<file path="src/rtl/safety_pkg.sv">
// Shared types and constants for the laser safety interlock.
// Fault vector bit positions follow the limit checker's fail outputs.
package safety_pkg;

  typedef enum logic [1:0] {
    DISARMED = 2'd0,
    ARMED    = 2'd1,
    TRIPPED  = 2'd2,
    CLEARING = 2'd3
  } interlock_state_t;

  localparam int FLT_PW_LO    = 0;
  localparam int FLT_PW_HI    = 1;
  localparam int FLT_RATE     = 2;
  localparam int FLT_CURR     = 3;
  localparam int NUM_FAULTS   = 4;
  localparam int TRIP_COUNT_W = 16;

  function automatic logic [TRIP_COUNT_W-1:0] sat_inc(input logic [TRIP_COUNT_W-1:0] v);
    logic [TRIP_COUNT_W-1:0] r;
    if (v == {TRIP_COUNT_W{1'b1}}) begin
      r = v;
    end else begin
      r = v + {{(TRIP_COUNT_W-1){1'b0}}, 1'b1};
    end
    return r;
  endfunction

endpackage

</file>
<file path="src/rtl/safety_interlock_if.sv">
// Fault inputs, operator requests and status outputs of the interlock.
// The slave modport is the interlock itself; master is whoever drives it.
interface safety_interlock_if;
  import safety_pkg::*;

  logic                    pulse_lower_limit_fail;
  logic                    pulse_upper_limit_fail;
  logic                    rate_lower_limit_fail;
  logic                    current_limit_fail;
  logic                    arm_req;
  logic                    disarm_req;
  logic                    clear_req;
  logic                    laser_enable;
  logic                    clear_fail;
  logic [NUM_FAULTS-1:0]   fault_status;
  logic [NUM_FAULTS-1:0]   first_fault;
  logic [TRIP_COUNT_W-1:0] trip_count;
  logic [1:0]              state;

  modport slave (
    input  pulse_lower_limit_fail, pulse_upper_limit_fail,
           rate_lower_limit_fail, current_limit_fail,
           arm_req, disarm_req, clear_req,
    output laser_enable, clear_fail, fault_status, first_fault,
           trip_count, state
  );

  modport master (
    output pulse_lower_limit_fail, pulse_upper_limit_fail,
           rate_lower_limit_fail, current_limit_fail,
           arm_req, disarm_req, clear_req,
    input  laser_enable, clear_fail, fault_status, first_fault,
           trip_count, state
  );

endinterface

</file>
<file path="src/rtl/safety_interlock_timer.sv">
// Loadable down-counter shared by the clear-pulse and re-arm holdoff phases.
// done is high while the count sits at zero; loading N gives N+1 cycles to done.
module interlock_timer #(
  parameter int WIDTH = 10
) (
  input  logic             clk,
  input  logic             rstn,
  input  logic             load,
  input  logic [WIDTH-1:0] load_val,
  output logic             done
);

  logic [WIDTH-1:0] count_r;

  // Count register: load wins, otherwise decrement down to zero and hold.
  always_ff @(posedge clk or negedge rstn) begin
    if (!rstn) begin
      count_r <= {WIDTH{1'b0}};
    end else if (load) begin
      count_r <= load_val;
    end else if (count_r != {WIDTH{1'b0}}) begin
      count_r <= count_r - {{(WIDTH-1){1'b0}}, 1'b1};
    end else begin
      count_r <= count_r;
    end
  end

  assign done = (count_r == {WIDTH{1'b0}});

endmodule

</file>
<file path="src/rtl/safety_interlock.sv">
// Laser enable authority: arms, trips within one clock of any fail, records
// fault history and drives the clear handshake with a fault-free holdoff.
module safety_interlock
  import safety_pkg::*;
#(
  parameter int CLEAR_PULSE_CYCLES = 4,
  parameter int REARM_HOLDOFF      = 1000
) (
  input  logic               clk,
  input  logic               rstn,
  safety_interlock_if.slave  bus
);

  localparam int MAX_CNT = (CLEAR_PULSE_CYCLES > REARM_HOLDOFF) ? CLEAR_PULSE_CYCLES : REARM_HOLDOFF;
  localparam int CNT_W   = $clog2(MAX_CNT + 1);
  localparam logic [CNT_W-1:0] PULSE_LOAD = CNT_W'(CLEAR_PULSE_CYCLES - 1);
  localparam logic [CNT_W-1:0] HOLD_LOAD  = CNT_W'(REARM_HOLDOFF - 1);

  interlock_state_t        state_r, next_state_s;
  logic [NUM_FAULTS-1:0]   fails_s;
  logic                    laser_enable_r;
  logic                    clear_fail_r;
  logic [NUM_FAULTS-1:0]   fault_status_r;
  logic [NUM_FAULTS-1:0]   first_fault_r;
  logic [TRIP_COUNT_W-1:0] trip_count_r;
  logic                    timer_load_s;
  logic [CNT_W-1:0]        timer_val_s;
  logic                    timer_done_s;
  logic                    enter_clear_s;
  logic                    enter_hold_s;
  logic                    trip_s;
  logic                    clean_s;

  assign fails_s[FLT_PW_LO] = bus.pulse_lower_limit_fail;
  assign fails_s[FLT_PW_HI] = bus.pulse_upper_limit_fail;
  assign fails_s[FLT_RATE]  = bus.rate_lower_limit_fail;
  assign fails_s[FLT_CURR]  = bus.current_limit_fail;

  interlock_timer #(.WIDTH(CNT_W)) u_timer (
    .clk      (clk),
    .rstn     (rstn),
    .load     (timer_load_s),
    .load_val (timer_val_s),
    .done     (timer_done_s)
  );

  always_ff @(posedge clk or negedge rstn) begin
    if (!rstn) begin
      state_r <= DISARMED;
    end else begin
      state_r <= next_state_s;
    end
  end

  // clear_fail_r doubles as the pulse-phase flag while in CLEARING.
  always_comb begin
    next_state_s  = state_r;
    timer_load_s  = 1'b0;
    timer_val_s   = {CNT_W{1'b0}};
    enter_clear_s = 1'b0;
    enter_hold_s  = 1'b0;
    trip_s        = 1'b0;
    clean_s       = 1'b0;
    case (state_r)
      DISARMED: begin
        if (bus.arm_req && (fault_status_r == 4'b0000) && (fails_s == 4'b0000)) begin
          next_state_s = ARMED;
        end else if (bus.clear_req) begin
          next_state_s  = CLEARING;
          enter_clear_s = 1'b1;
          timer_load_s  = 1'b1;
          timer_val_s   = PULSE_LOAD;
        end else begin
          next_state_s = DISARMED;
        end
      end
      ARMED: begin
        if (fails_s != 4'b0000) begin
          next_state_s = TRIPPED;
          trip_s       = 1'b1;
        end else if (bus.disarm_req) begin
          next_state_s = DISARMED;
        end else begin
          next_state_s = ARMED;
        end
      end
      TRIPPED: begin
        if (bus.clear_req) begin
          next_state_s  = CLEARING;
          enter_clear_s = 1'b1;
          timer_load_s  = 1'b1;
          timer_val_s   = PULSE_LOAD;
        end else begin
          next_state_s = TRIPPED;
        end
      end
      CLEARING: begin
        if (clear_fail_r) begin
          if (timer_done_s) begin
            enter_hold_s = 1'b1;
            timer_load_s = 1'b1;
            timer_val_s  = HOLD_LOAD;
          end else begin
            enter_hold_s = 1'b0;
          end
        end else if (fails_s != 4'b0000) begin
          next_state_s = TRIPPED;
        end else if (timer_done_s) begin
          next_state_s = DISARMED;
          clean_s      = 1'b1;
        end else begin
          next_state_s = CLEARING;
        end
      end
      default: begin
        next_state_s = DISARMED;
      end
    endcase
  end

  always_ff @(posedge clk or negedge rstn) begin
    if (!rstn) begin
      laser_enable_r <= 1'b0;
      clear_fail_r   <= 1'b0;
      fault_status_r <= 4'b0000;
      first_fault_r  <= 4'b0000;
      trip_count_r   <= {TRIP_COUNT_W{1'b0}};
    end else begin
      laser_enable_r <= (next_state_s == ARMED);

      if (enter_clear_s) begin
        clear_fail_r <= 1'b1;
      end else if (enter_hold_s) begin
        clear_fail_r <= 1'b0;
      end else begin
        clear_fail_r <= clear_fail_r;
      end

      if (clean_s) begin
        fault_status_r <= 4'b0000;
      end else if (!clear_fail_r) begin
        fault_status_r <= fault_status_r | fails_s;
      end else begin
        fault_status_r <= fault_status_r;
      end

      if (trip_s) begin
        first_fault_r <= fails_s;
        trip_count_r  <= sat_inc(trip_count_r);
      end else if (clean_s) begin
        first_fault_r <= 4'b0000;
        trip_count_r  <= trip_count_r;
      end else begin
        first_fault_r <= first_fault_r;
        trip_count_r  <= trip_count_r;
      end
    end
  end

  assign bus.laser_enable = laser_enable_r;
  assign bus.clear_fail   = clear_fail_r;
  assign bus.fault_status = fault_status_r;
  assign bus.first_fault  = first_fault_r;
  assign bus.trip_count   = trip_count_r;
  assign bus.state        = state_r;

endmodule

</file>
<file path="src/flat_wrapper.sv">
// flat-port wrapper written by rule: the top's interface ports become plain ports
module safety_interlock_flat import safety_pkg::*;
#(
  parameter int CLEAR_PULSE_CYCLES = 4,
  parameter int REARM_HOLDOFF      = 1000
)
  (clk, rstn, bus_pulse_lower_limit_fail, bus_pulse_upper_limit_fail, bus_rate_lower_limit_fail, bus_current_limit_fail, bus_arm_req, bus_disarm_req, bus_clear_req, bus_laser_enable, bus_clear_fail, bus_fault_status, bus_first_fault, bus_trip_count, bus_state);
  safety_interlock_if bus_i ();
  input  logic clk;
  input  logic rstn;
  input wire logic [$bits(bus_i.pulse_lower_limit_fail)-1:0] bus_pulse_lower_limit_fail;
  input wire logic [$bits(bus_i.pulse_upper_limit_fail)-1:0] bus_pulse_upper_limit_fail;
  input wire logic [$bits(bus_i.rate_lower_limit_fail)-1:0] bus_rate_lower_limit_fail;
  input wire logic [$bits(bus_i.current_limit_fail)-1:0] bus_current_limit_fail;
  input wire logic [$bits(bus_i.arm_req)-1:0] bus_arm_req;
  input wire logic [$bits(bus_i.disarm_req)-1:0] bus_disarm_req;
  input wire logic [$bits(bus_i.clear_req)-1:0] bus_clear_req;
  output wire logic [$bits(bus_i.laser_enable)-1:0] bus_laser_enable;
  output wire logic [$bits(bus_i.clear_fail)-1:0] bus_clear_fail;
  output wire logic [$bits(bus_i.fault_status)-1:0] bus_fault_status;
  output wire logic [$bits(bus_i.first_fault)-1:0] bus_first_fault;
  output wire logic [$bits(bus_i.trip_count)-1:0] bus_trip_count;
  output wire logic [$bits(bus_i.state)-1:0] bus_state;
  assign bus_i.pulse_lower_limit_fail = bus_pulse_lower_limit_fail;
  assign bus_i.pulse_upper_limit_fail = bus_pulse_upper_limit_fail;
  assign bus_i.rate_lower_limit_fail = bus_rate_lower_limit_fail;
  assign bus_i.current_limit_fail = bus_current_limit_fail;
  assign bus_i.arm_req = bus_arm_req;
  assign bus_i.disarm_req = bus_disarm_req;
  assign bus_i.clear_req = bus_clear_req;
  assign bus_laser_enable = bus_i.laser_enable;
  assign bus_clear_fail = bus_i.clear_fail;
  assign bus_fault_status = bus_i.fault_status;
  assign bus_first_fault = bus_i.first_fault;
  assign bus_trip_count = bus_i.trip_count;
  assign bus_state = bus_i.state;
  safety_interlock #(.CLEAR_PULSE_CYCLES(CLEAR_PULSE_CYCLES), .REARM_HOLDOFF(REARM_HOLDOFF)) u_core (.clk(clk), .rstn(rstn), .bus(bus_i));
endmodule
</file>
<file path="config.mk">
export PLATFORM = ihp-sg13g2
export DESIGN_NAME = safety_interlock_flat
export DESIGN_NICKNAME = d
export VERILOG_FILES = /design/src/rtl/safety_pkg.sv /design/src/rtl/safety_interlock_if.sv /design/src/rtl/safety_interlock_timer.sv /design/src/rtl/safety_interlock.sv /design/src/flat_wrapper.sv
export SDC_FILE = /design/constraint.sdc
export NUM_CORES = 1
export LEC_CHECK = 0
export BUFFER_PORTS_ARGS = -buffer_cell sg13g2_buf_2
export CORE_MARGIN = 20
export CORE_UTILIZATION = 51
export CTS_BUF_LIST = sg13g2_buf_8
export CTS_CLUSTER_SIZE = 4
export DETAILED_ROUTE_END_ITERATION = 10
export PLACE_DENSITY = 0.79
export SETUP_SLACK_MARGIN = 0.05
export SYNTH_ARGS = -nofsm -noshare
export SYNTH_HDL_FRONTEND = slang
export SYNTH_SLANG_ARGS = --single-unit
export TNS_END_PERCENT = 50
</file>
<file path="constraint.sdc">
create_clock -name clk -period 2.6 [get_ports clk]
set_input_delay 0.52 -clock clk [delete_from_list [all_inputs] [get_ports clk]]
set_output_delay 0.52 -clock clk [all_outputs]
set_load 0.05 [all_outputs]
</file>
==> impl_table.tex, run 1 <==
\begin{tabular}{lr}
\hline
Metric & Value \\
\hline
\multicolumn{2}{l}{\textbf{Run status}} \\
\quad Run status & completed \\
\multicolumn{2}{l}{\textbf{Clock tree}} \\
\quad Total number of clock tree sinks & 38 \\
\quad Post-CTS sizing & 0 \\
\quad Buffer depth of the longest clock path & 2 \\
\quad Post-CTS setup repair buffer count & 0 \\
\quad TritonCTS clock tree & done \\
\quad Clock H-tree levels & 3 \\
\quad Clock slew seen by the registers of the worst setup and hold paths & 0.03 ns \\
\quad Inserted Clock Buffers & 9 \\
\quad Root Driver & buf\_8 \\
\quad Worst-Skew Late Latency & 0.16 ns \\
\quad Hold buffer count at CTS & 0 \\
\multicolumn{2}{l}{\textbf{Power and ir drop}} \\
\quad Power spent charging and discharging nets & $\sim$0.46 mW \\
\quad Worst voltage drop across the vdd grid & between 0.004 and 0.005 V \\
\quad Fraction of power spent switching nets & 0.2567 \\
\quad Part of the power in registers & 0.561 \\
\quad Leakage component of the power & between 150 and 200 nW \\
\quad Power per cell area & 452.8 nW/um2 \\
\quad Part of the total power dissipated in combinational logic & 0.216 \\
\quad Internal Power & roughly 1.3 mW \\
\quad Proportion of power drawn by the clock network & 0.223 \\
\quad Power after layout & 1.808 mW \\
\multicolumn{2}{l}{\textbf{Die}} \\
\quad Vert. Die Dim & 122.0 um \\
\quad Number of core rows & 20 \\
\quad Initial Utilization & 0.5553 \\
\quad Total Die Area & 14,870 um2 \\
\quad Num tapcells & 0 \\
\quad DIE WIDTH & about 120 um \\
\quad Core area & roughly 6200 um2 \\
\quad Ports & 37 \\
\multicolumn{2}{l}{\textbf{STA}} \\
\quad Final setup viols & 0 \\
\quad Final min period & 1.376 ns \\
\quad Share of the cycle needed by the critical path after routing & 0.5291 \\
\quad Slew at the pin with the worst max-slew slack & 0.3658 ns \\
\quad Pins over their fanout limit & 0 \\
\quad Fin Hold WS & 0.3024 ns \\
\quad Headroom to the max-slew limit & 0.8541 \\
\quad Clk\_skew & between 0.0015 and 0.002 ns \\
\quad Final count of hold timing violations & 0 \\
\quad Max Freq & 0.7270 GHz \\
\quad Total negative slack & 0 ns \\
\quad Setup repair after global routing missed its margin & no \\
\quad Slew Limit Fails & 0 \\
\multicolumn{2}{l}{\textbf{Setup path}} \\
\quad Type of origin of the critical path & primary input \\
\quad Cell Chain, Critical Path & buf\_2 -> nand2b\_1 -> nor4\_1 -> a21oi\_1 -> buf\_1 -> nand3b\_1 \\
\quad Slowest cell on the critical path & nor4\_1 \\
\quad Cell depth of the worst flop-to-flop path & 4 \\
\quad FF-to-FF setup slack & 1.30 ns \\
\quad Crit end category & flip-flop \\
\quad Type of the setup path with the least slack & primary input to flip-flop \\
\quad Maximum fanout count along the critical path & 8 \\
\quad Required time at the endpoint of the critical path & 2.64 ns \\
\quad Crit Reg-Reg Endpoint & u\_core.bus.trip\_count[10] \\
\quad Kind of cell with the highest combined delay on the critical path & simple AND/OR/NAND/NOR gates \\
\quad Critical R2R Launch & u\_core.bus.trip\_count[1] \\
\quad Buffering stage count on the worst path with inverters included & 2 \\
\quad Delay of the slowest cell on the worst path & 0.29 ns \\
\quad Crit path DAT & 1.42 ns \\
\multicolumn{2}{l}{\textbf{Yosys}} \\
\quad Post-synthesis sequential element count & 38 \\
\quad Synth Area per Inst & between 15 and 20 um2 \\
\quad Sequential area share after synthesis & 0.5435 \\
\quad Most area-consuming cells after synthesis & dfrbpq\_1 54\%, a21oi\_1 5.3\%, nor2\_1 3.8\% \\
\quad Cell types with the highest counts after synthesis & 38 x dfrbpq\_1, 20 x a21oi\_1, 18 x nor2\_1 \\
\quad Leading register cell type out of synthesis & dfrbpq\_1 \\
\quad Net count after synthesis & between 200 and 250 \\
\quad Cell accounting for the most synthesized area & dfrbpq\_1 \\
\quad Unique cell type count in the Yosys netlist & 30 \\
\quad Count leader, synth & dfrbpq\_1 \\
\quad Synth top area share & 0.5435 \\
\quad Yosys warning count & 1 \\
\quad Cell count after synthesis & 195 \\
\quad Total standard cell area after synthesis & 3426 um2 \\
\multicolumn{2}{l}{\textbf{Global route}} \\
\quad First-pass GRT wire length & 9518 um \\
\quad GRT busiest layer & Metal2 \\
\quad Pin count of the biggest net entering global routing & 9 \\
\quad Vias in the first global route & 1,587 \\
\quad Metal2 demand-to-capacity share in global routing & 0.1405 \\
\quad GRT Total Usage & 0.05862 \\
\quad GRT Residual Overflow & 0 \\
\quad Global-route track usage on Metal3 & 0.09871 \\
\quad Antenna violations before repair & 0 \\
\quad Metal4 layer usage reported by global route & 0 \\
\multicolumn{2}{l}{\textbf{Detailed routing}} \\
\quad Detailed Route WL & 5945 um \\
\quad Via-to-Cell Ratio & 6.244 \\
\quad Number of remaining DRC errors & 0 \\
\quad Detail Route Antenna Nets & 0 \\
\quad Iteration count of the initial detailed-routing pass & 4 \\
\quad Initial DRC count & 38 \\
\quad Wire length per cell after detailed routing & 24.17 um \\
\quad Number of vias in the routed layout & between 1,500 and 2,000 \\
\multicolumn{2}{l}{\textbf{Hold path}} \\
\quad Capture endpoint of the worst hold path & u\_core.u\_timer.count\_r[7] \\
\quad Cell count of the worst hold path & 2 \\
\quad Hold wc startpoint & u\_core.u\_timer.count\_r[7] \\
\quad Class of the most critical hold timing path & flip-flop to flip-flop \\
\multicolumn{2}{l}{\textbf{Flow run}} \\
\quad Max cap viols & 0 \\
\multicolumn{2}{l}{\textbf{Finish}} \\
\quad Number of filler cells placed in the layout & approximately 320 \\
\quad Antenna fix cells & 0 \\
\quad Final net count & between 200 and 300 \\
\quad Design Area, Final & around 4000 um2 \\
\quad Synth-to-Final Area Change & 16.58\% \\
\quad Proportion of layout cells with a drive suffix above 1 & 0.2154 \\
\multicolumn{2}{l}{\textbf{Place}} \\
\quad Buffers added on ports & 36 \\
\quad Final GP Congestion & roughly 0.55 \\
\quad Placed cell areas & 3770 um2 \\
\quad Final HPWL DP & 4599 um \\
\hline
\end{tabular}
## stage by stage
stage               worst slack [ns]  utilization  cells
floorplan                      1.322            -    195
CTS                            1.218       0.6474    246
global placement               1.092       0.6112    235
finish                         1.224       0.6474    246
global route                   1.083       0.6474    246
detailed placement             1.039       0.6112    235
## worst max-delay path by stage
stage,depth (start not counted),from,to
floorplan,5,bus_rate_lower_limit_fail,u_core.u_timer.count_r[4]
global placement,6,bus_arm_req,u_core.u_timer.count_r[1]
detailed placement,6,bus_arm_req,u_core.u_timer.count_r[1]
CTS,6,bus_arm_req,u_core.u_timer.count_r[1]
global route,6,bus_arm_req,u_core.u_timer.count_r[1]
finish,6,bus_arm_req,u_core.u_timer.count_r[1]
## worst reg2reg max path, stage by stage (launching register included)
cell and delay, ns:
dfrbpq_1 0.23, nand3_1 0.21, nor4_2 0.35, nand4_1 0.22, mux2_1 0.17
## cell type report
cell class	count	area, um2	share of cell area
clock buffer	9	212.3	0.05316
clock inverter	2	10.89	0.002726
inverter	8	43.55	0.01090
multi-input combinational	144	1473	0.3689
sequential	38	1862	0.4662
timing repair buffer	45	391.9	0.09814
## flip-flops by register name, indices dropped and copies added, names as in the netlist
register	count
u_core.bus.clear_fail	1
u_core.bus.trip_count	16
u_core.bus.state	2
u_core.bus.first_fault	4
u_core.bus.fault_status	4
u_core.bus.laser_enable	1
u_core.u_timer.count_r	10
## cell usage in the layout, fill, tap and decap left out, types with 5 or more instances in the layout
cell      instances
buf_8             9
buf_2            36
o21ai_1          11
buf_1             9
mux2_1            7
a21oi_1          20
dfrbpq_1         38
nand2_1          17
inv_1            10
nor2b_1           7
nor2_1           18
nand3_1           5
xnor2_1           5
nand4_1          10
nand2b_1          8
## cells by family after synthesis
group	count (synthesis)	synth area share
simple gates	93	0.2611
flops	38	0.5435
compound gates	37	0.1022
buf+inv	13	0.02648
xor+xnor	7	0.02966
mux	7	0.03708
## per-layer routing
| metal | part of all wire | wire length, um |
|---|---|---|
| Metal2 | 0.50 | 2982 |
| Metal3 | 0.48 | 2825 |
| Metal4 | 0.023 | 138 |
| Metal5 | 0 | 0 |
## power by group through the flow
stage	Combinational, mW	Clock (mW)	Sequential (mW)
2_1_floorplan	0.219	0	1.08
3_3_place_gp	0.381	0	1.02
3_5_place_dp	0.389	0	1.02
4_1_cts	0.389	0.415	1.01
5_1_grt	0.427	0.441	1.03
6_report	0.390	0.404	1.01
Note: power is estimated with default switching activity, not from simulation.
==> run 2: changes to the inputs <==
--- a/config.mk
+++ b/config.mk
@@ -11,7 +11,7 @@
 export CTS_BUF_LIST = sg13g2_buf_8
 export CTS_CLUSTER_SIZE = 4
 export DETAILED_ROUTE_END_ITERATION = 10
-export PLACE_DENSITY = 0.79
+export PLACE_DENSITY = 0.83
 export SETUP_SLACK_MARGIN = 0.05
 export SYNTH_ARGS = -nofsm -noshare
 export SYNTH_HDL_FRONTEND = slang
==> constraint.sdc (replaced) <==
create_clock -name clk -period 1.26 [get_ports clk]
set_input_delay 0.252 -clock clk [delete_from_list [all_inputs] [get_ports clk]]
set_output_delay 0.252 -clock clk [all_outputs]
set_load 0.05 [all_outputs]
==> impl_table.tex, run 2 (synthesis gave the netlist of run 1 again) <==
\begin{tabular}{lr}
\hline
Metric & Value \\
\hline
\multicolumn{2}{l}{\textbf{Run status}} \\
\quad Run status & completed \\
\multicolumn{2}{l}{\textbf{STA}} \\
\quad Slew Limit Fails & 0 \\
\quad Final count of hold timing violations & 0 \\
\quad Final setup viols & 0 \\
\quad Pins over their fanout limit & 0 \\
\quad Slew at the pin with the worst max-slew slack & 0.2728 ns \\
\quad Headroom to the max-slew limit & 0.8912 \\
\quad Final min period & 1.122 ns \\
\quad Share of the cycle needed by the critical path after routing & 0.8905 \\
\quad Setup repair after global routing missed its margin & no \\
\quad Clk\_skew & 0.002939 ns \\
\quad Total negative slack & 0 ns \\
\quad Max Freq & 0.8912 GHz \\
\multicolumn{2}{l}{\textbf{Global route}} \\
\quad GRT Residual Overflow & 0 \\
\quad GRT Total Usage & 0.06299 \\
\quad Vias in the first global route & about 1,600 \\
\quad Pin count of the biggest net entering global routing & 9 \\
\quad Antenna violations before repair & 0 \\
\quad First-pass GRT wire length & about 10,000 um \\
\multicolumn{2}{l}{\textbf{Finish}} \\
\quad Top library cells by usage in the layout, fill and taps aside & 40 x buf\_2, 34 x dfrbpq\_1, 24 x buf\_1 \\
\quad Synth-to-Final Area Change & 22.67\% \\
\quad Number of filler cells placed in the layout & 295 \\
\quad Most frequent standard cell in the layout excluding fill and tap cells & buf\_2 \\
\quad Final net count & 276 \\
\quad Utilization after layout & 0.6812 \\
\quad Antenna fix cells & 0 \\
\quad Max FFs per register & 16 \\
\quad Proportion of layout cells with a drive suffix above 1 & 0.2316 \\
\quad Non-filler instance count after layout & 272 \\
\quad Reg area & 1869 um2 \\
\quad Area of the multi-input gates & 1473 um2 \\
\multicolumn{2}{l}{\textbf{Detailed routing}} \\
\quad Routed Metal4 length & around 150 um \\
\quad Initial DRC count & 70 \\
\quad Number of remaining DRC errors & 0 \\
\quad Iteration count of the initial detailed-routing pass & 5 \\
\quad Via-to-Cell Ratio & 6.081 \\
\quad Routed length on Metal3 & 2897 um \\
\quad Detailed Route WL & 6359 um \\
\quad Number of vias in the routed layout & 1,654 \\
\quad Detail Route Antenna Nets & 0 \\
\quad Wire length per cell after detailed routing & 23.38 um \\
\quad Metal2 routed wirelength after detailed routing & 3316 um \\
\multicolumn{2}{l}{\textbf{Power and ir drop}} \\
\quad Worst voltage drop across the vdd grid & 0.008477 V \\
\quad Power after layout & 3.792 mW \\
\quad Power per cell area & 902.3 nW/um2 \\
\quad Leakage component of the power & around 150 nW \\
\multicolumn{2}{l}{\textbf{Clock tree}} \\
\quad Buffer depth of the longest clock path & 2 \\
\quad Root Driver & buf\_8 \\
\quad Worst-Skew Late Latency & 0.17 ns \\
\quad Clock slew seen by the registers of the worst setup and hold paths & around 0.030 ns \\
\quad TritonCTS clock tree & done \\
\quad Hold buffer count at CTS & 0 \\
\quad Clock H-tree levels & 3 \\
\quad Inserted Clock Buffers & 9 \\
\quad Total number of clock tree sinks & 38 \\
\multicolumn{2}{l}{\textbf{Die}} \\
\quad Initial Utilization & 0.5553 \\
\quad Number of core rows & 20 \\
\quad Total Die Area & between 10,000 and 15,000 um2 \\
\quad Core area & $\sim$6200 um2 \\
\quad Num tapcells & 0 \\
\quad DIE WIDTH & 122.0 um \\
\quad Ports & 37 \\
\quad Vert. Die Dim & 122.0 um \\
\multicolumn{2}{l}{\textbf{Setup path}} \\
\quad Type of origin of the critical path & flip-flop \\
\quad Type of the setup path with the least slack & flip-flop to flip-flop \\
\quad Maximum fanout count along the critical path & 6 \\
\quad Required time at the endpoint of the critical path & 1.31 ns \\
\quad Crit path DAT & 1.17 ns \\
\quad Crit end category & flip-flop \\
\quad FF-to-FF setup slack & 0.14 ns \\
\multicolumn{2}{l}{\textbf{Place}} \\
\quad Buffers added on ports & 36 \\
\quad Final GP Congestion & 0.5365 \\
\quad Final HPWL DP & 4978 um \\
\quad Placed cell count & around 250 \\
\multicolumn{2}{l}{\textbf{Hold path}} \\
\quad Class of the most critical hold timing path & flip-flop to flip-flop \\
\multicolumn{2}{l}{\textbf{Flow run}} \\
\quad Max cap viols & 0 \\
\hline
\end{tabular}
[run 2: final timing paths]
kind / from / end / depth (start not counted)
max in group asynchronous: rstn / u_core.u_timer.count_r[0] / 3
min: u_core.bus.trip_count[2] / u_core.bus.trip_count[2] / 1
max reg2reg: u_core.bus.trip_count[1] / u_core.bus.trip_count[13] / 4
min in group asynchronous: rstn / u_core.bus.trip_count[8] / 1
min reg2reg: u_core.bus.trip_count[2] / u_core.bus.trip_count[2] / 1
max: u_core.bus.trip_count[1] / u_core.bus.trip_count[13] / 4
[run 2: critical path: stages (launching register included)]
cell      delay [ns]
dfrbpq_2        0.21
nand3_1         0.19
nor4_2          0.26
and2_1          0.19
mux2_1          0.17
[run 2: area by class of cell]
| type | instances | area share |
|---|---|---|
| clock inverters | 7 | 0.009067 |
| flip-flops and latches | 38 | 0.4447 |
| clock buffers | 9 | 0.05052 |
| inverters | 8 | 0.01036 |
| repair buffers | 66 | 0.1347 |
| multi-input cells | 144 | 0.3506 |
[run 2: where the power goes]
| group | switching [mW] | internal, mW |
|---|---|---|
| Combinational | 0.514 | 0.315 |
| Sequential | 0.154 | 1.95 |
| Clock | 0.316 | 0.540 |
| Total | 0.984 | 2.81 |
[run 2: repair_timing]
action	CTS	global route
resized for setup	0	0
setup buffers	0	5
cloned	0	0
setup endpoints to repair	1	4
hold endpoints to repair	0	0
pin swaps	1	2
[run 2: layer usage]
metal / up-vias / global-route usage / share of wire
Metal3: 31 / 0.09946 / 0.46
Metal2: 761 / 0.1597 / 0.52
Metal5: - / 0 / 0
Metal1: 862 / - / -
Metal4: 0 / 0 / 0.023
[run 2: metrics by stage]
stage | setup WS (ns) | hold slack [ns] | cell area [um2]
final | 0.1379 | 0.2896 | 4202
after global routing | 0.05313 | 0.2928 | 4202
after CTS | 0.07602 | 0.2880 | 4157
after detailed placement | 0.02812 | 0.2802 | 3906
after global placement | 0.1047 | 0.2798 | 3906
after floorplan | 0.05594 | 0.2765 | 3433
==> run 3: changes to the inputs <==
--- a/config.mk
+++ b/config.mk
@@ -5,13 +5,14 @@
 export SDC_FILE = /design/constraint.sdc
 export NUM_CORES = 1
 export LEC_CHECK = 0
+export ABC_AREA = 1
 export BUFFER_PORTS_ARGS = -buffer_cell sg13g2_buf_2
 export CORE_MARGIN = 20
 export CORE_UTILIZATION = 51
 export CTS_BUF_LIST = sg13g2_buf_8
 export CTS_CLUSTER_SIZE = 4
 export DETAILED_ROUTE_END_ITERATION = 10
-export PLACE_DENSITY = 0.83
+export PLACE_DENSITY = 0.78
 export SETUP_SLACK_MARGIN = 0.05
 export SYNTH_ARGS = -nofsm -noshare
 export SYNTH_HDL_FRONTEND = slang
==> impl_table.tex, run 3 <==
\begin{tabular}{lr}
\hline
Metric & Value \\
\hline
\multicolumn{2}{l}{\textbf{Clock tree}} \\
\quad Clock slew seen by the registers of the worst setup and hold paths & approximately 0.03 ns \\
\quad Clock H-tree levels & 3 \\
\quad Buffer depth of the longest clock path & 2 \\
\quad Worst-Skew Late Latency & 0.17 ns \\
\quad TritonCTS clock tree & done \\
\quad Inserted Clock Buffers & 9 \\
\quad Total number of clock tree sinks & 38 \\
\quad Root Driver & buf\_8 \\
\multicolumn{2}{l}{\textbf{STA}} \\
\quad Final count of hold timing violations & 0 \\
\quad Slew at the pin with the worst max-slew slack & 0.2401 ns \\
\quad Pins over their fanout limit & 0 \\
\quad Final setup viols & 37 \\
\quad Slew Limit Fails & 0 \\
\quad Headroom to the max-slew limit & 0.9042 \\
\quad Share of the cycle needed by the critical path after routing & 1.148 \\
\quad Clk\_skew & just over 0.004 ns \\
\quad Worst setup margin & -0.1871 ns \\
\quad Setup repair after global routing missed its margin & yes \\
\quad Total negative slack & -4.456 ns \\
\quad Final min period & 1.447 ns \\
\quad Max Freq & 0.6911 GHz \\
\quad Fin Hold WS & 0.2925 ns \\
\multicolumn{2}{l}{\textbf{Detailed routing}} \\
\quad Number of vias in the routed layout & 1,885 \\
\quad Detail Route Antenna Nets & 0 \\
\quad Iteration count of the initial detailed-routing pass & 4 \\
\quad Via-to-Cell Ratio & 5.432 \\
\quad Initial DRC count & 55 \\
\quad Wire length per cell after detailed routing & 20.78 um \\
\quad Detailed Route WL & 7210 um \\
\quad Number of remaining DRC errors & 0 \\
\multicolumn{2}{l}{\textbf{Yosys}} \\
\quad Most area-consuming cells after synthesis & dfrbpq\_1 54\%, nand2\_1 6.9\%, nand3\_1 5.8\% \\
\quad Synth top area share & 0.5369 \\
\quad Cell types with the highest counts after synthesis & 38 x dfrbpq\_1, 33 x nand2\_1, 25 x inv\_1 \\
\quad Cell accounting for the most synthesized area & dfrbpq\_1 \\
\quad Net count after synthesis & 227 \\
\quad Synth Area per Inst & 15.91 um2 \\
\quad Sequential area share after synthesis & 0.5369 \\
\quad Leading register cell type out of synthesis & dfrbpq\_1 \\
\quad Cell count after synthesis & 218 \\
\quad Yosys warning count & 1 \\
\quad Post-synthesis sequential element count & 38 \\
\quad Count leader, synth & dfrbpq\_1 \\
\quad Total standard cell area after synthesis & 3467 um2 \\
\quad Unique cell type count in the Yosys netlist & 24 \\
\multicolumn{2}{l}{\textbf{Finish}} \\
\quad Antenna fix cells & 0 \\
\quad Proportion of layout cells with a drive suffix above 1 & 0.2853 \\
\quad Most frequent standard cell in the layout excluding fill and tap cells & buf\_1 \\
\quad Max FFs per register & 16 \\
\quad Design Area, Final & 4754 um2 \\
\quad Synth-to-Final Area Change & 37.10\% \\
\quad Utilization after layout & 0.7296 \\
\quad Final net count & 351 \\
\quad Top library cells by usage in the layout, fill and taps aside & 69 x buf\_1, 43 x buf\_2, 31 x dfrbpq\_1 \\
\quad Non-filler instance count after layout & 347 \\
\quad Number of filler cells placed in the layout & 301 \\
\multicolumn{2}{l}{\textbf{Hold path}} \\
\quad Class of the most critical hold timing path & flip-flop to flip-flop \\
\quad Cell count of the worst hold path & 2 \\
\multicolumn{2}{l}{\textbf{Setup path}} \\
\quad Cell Chain, Critical Path & nor2\_2 -> nand2b\_2 -> nor2\_2 -> nand2b\_1 -> nor2\_2 -> nand2b\_1 -> nor4\_2 -> nand3\_1 -> nand2\_2 -> buf\_1 -> buf\_2 -> a21oi\_2 \\
\quad Required time at the endpoint of the critical path & around 1.3 ns \\
\quad Most frequent cell on the critical path & nor2\_2 \\
\quad Delay of the slowest cell on the worst path & $\sim$0.18 ns \\
\quad Crit path DAT & around 1.5 ns \\
\quad Slowest cell on the critical path & dfrbpq\_2 \\
\quad Type of origin of the critical path & flip-flop \\
\quad Crit end category & flip-flop \\
\quad Buffering stage count on the worst path with inverters included & 2 \\
\quad Cell depth of the worst flop-to-flop path & 12 \\
\quad Maximum fanout count along the critical path & 5 \\
\quad Cell depth of the worst setup path & 12 \\
\quad Type of the setup path with the least slack & flip-flop to flip-flop \\
\quad Kind of cell with the highest combined delay on the critical path & simple AND/OR/NAND/NOR gates \\
\multicolumn{2}{l}{\textbf{Die}} \\
\quad Core area & 6516 um2 \\
\quad Num tapcells & 0 \\
\quad Number of core rows & 21 \\
\quad DIE WIDTH & between 100 and 150 um \\
\quad Vert. Die Dim & 122.5 um \\
\quad Initial Utilization & 0.5322 \\
\quad Ports & 37 \\
\quad Total Die Area & 15,000 um2 \\
\multicolumn{2}{l}{\textbf{Power and ir drop}} \\
\quad Worst voltage drop across the vdd grid & 0.01270 V \\
\quad Power after layout & 4.318 mW \\
\quad Internal Power & just over 3 mW \\
\quad Power per cell area & 908.3 nW/um2 \\
\quad Proportion of power drawn by the clock network & 0.202 \\
\quad Power spent charging and discharging nets & approximately 1.2 mW \\
\quad Part of the power in registers & 0.494 \\
\quad Fraction of power spent switching nets & 0.2881 \\
\quad Part of the total power dissipated in combinational logic & 0.305 \\
\quad Leakage component of the power & 141.7 nW \\
\multicolumn{2}{l}{\textbf{Place}} \\
\quad Final HPWL DP & 4939 um \\
\quad Placed cell count & 303 \\
\quad Final GP Congestion & 0.5325 \\
\quad Placed cell areas & between 4000 and 5000 um2 \\
\quad Buffers added on ports & 36 \\
\quad Dpl ws & -0.1456 ns \\
\multicolumn{2}{l}{\textbf{Global route}} \\
\quad First-pass GRT wire length & 11,040 um \\
\quad Pin count of the biggest net entering global routing & 9 \\
\quad GRT Total Usage & 0.06457 \\
\quad Antenna violations before repair & 0 \\
\quad GRT Residual Overflow & 0 \\
\quad Vias in the first global route & between 1,500 and 2,000 \\
\multicolumn{2}{l}{\textbf{Flow run}} \\
\quad Max cap viols & 0 \\
\multicolumn{2}{l}{\textbf{Run status}} \\
\quad Run status & finished, violations left \\
\quad Violations in the final reports & negative setup slack \\
\hline
\end{tabular}
[run 3: cell types whose count changed in the layout (fill, tap and decap cells not counted), moves of 6 or more]
cell     previous run  this run
buf_1              24        69
nand3_1             5        22
nand2_2             1        16
a21oi_1            20         8
inv_1              15        27
nand2_1            17        29
mux2_1              7         0
nand4_1            10         4
[run 3: what timing repair did]
action                                  in CTS  in global routing
hold buffers                                 0                  0
setup buffers                               24                  8
hold endpoints to repair                     0                  0
pin swaps                                    4                  7
cloned                                       0                  0
endpoints found under the setup margin      37                 37
resized for setup                            7                 22
[run 3: final timing paths]
| kind | startpoint | to | slack (ns) |
|---|---|---|---|
| setup reg to reg | u_core.u_timer.count_r[1] | u_core.u_timer.count_r[3] | -0.19 |
| hold / removal | u_core.bus.first_fault[3] | u_core.bus.first_fault[3] | 0.29 |
| min in group asynchronous | rstn | u_core.bus.trip_count[0] | 0.31 |
| max in group asynchronous | rstn | u_core.u_timer.count_r[5] | 0.61 |
| setup / recovery | u_core.u_timer.count_r[1] | u_core.u_timer.count_r[3] | -0.19 |
| hold reg to reg | u_core.bus.first_fault[3] | u_core.bus.first_fault[3] | 0.29 |
[run 3: power by group through the flow]
stage | registers [mW] | clock network, mW | logic (mW)
finish | 2.13 | 0.871 | 1.32
global route | 2.15 | 0.932 | 1.43
CTS | 2.12 | 0.884 | 1.19
detailed placement | 2.13 | 0 | 1.08
global placement | 2.13 | 0 | 1.06
floorplan | 2.39 | 0 | 0.446
[run 3: area by class of cell]
class,count,area (um2),area share
Sequential cell,38,1874,0.3943
Clock buffer,9,212.3,0.04466
Inverter,25,152.4,0.03206
Timing Repair Buffer,116,976.1,0.2053
Multi-Input combinational cell,152,1501,0.3156
Clock inverter,7,38.10,0.008015
[run 3: layer usage]
metal   vias to the layer above  global-route usage  routed length [um]
Metal2                      835              0.1702                3759
Metal1                      998                   -                   -
Metal3                       52             0.09657                3026
Metal5                        -                   0                   0
Metal4                        0            0.001242                 424
[run 3: cells by family (layout without fill, tap and decap cells)]
family | Yosys count | in the layout | share of synthesized area
simple gates | 114 | 114 | 0.2909
flops | 38 | 38 | 0.5369
buf+inv | 28 | 157 | 0.05076
compound gates | 25 | 25 | 0.06698
xor+xnor | 13 | 13 | 0.05442
[run 3: tightest hold or removal path, stage by stage, from the launching register on]
cell      delay [ns]
dfrbpq_1        0.17
inv_1           0.03
o21ai_1         0.05
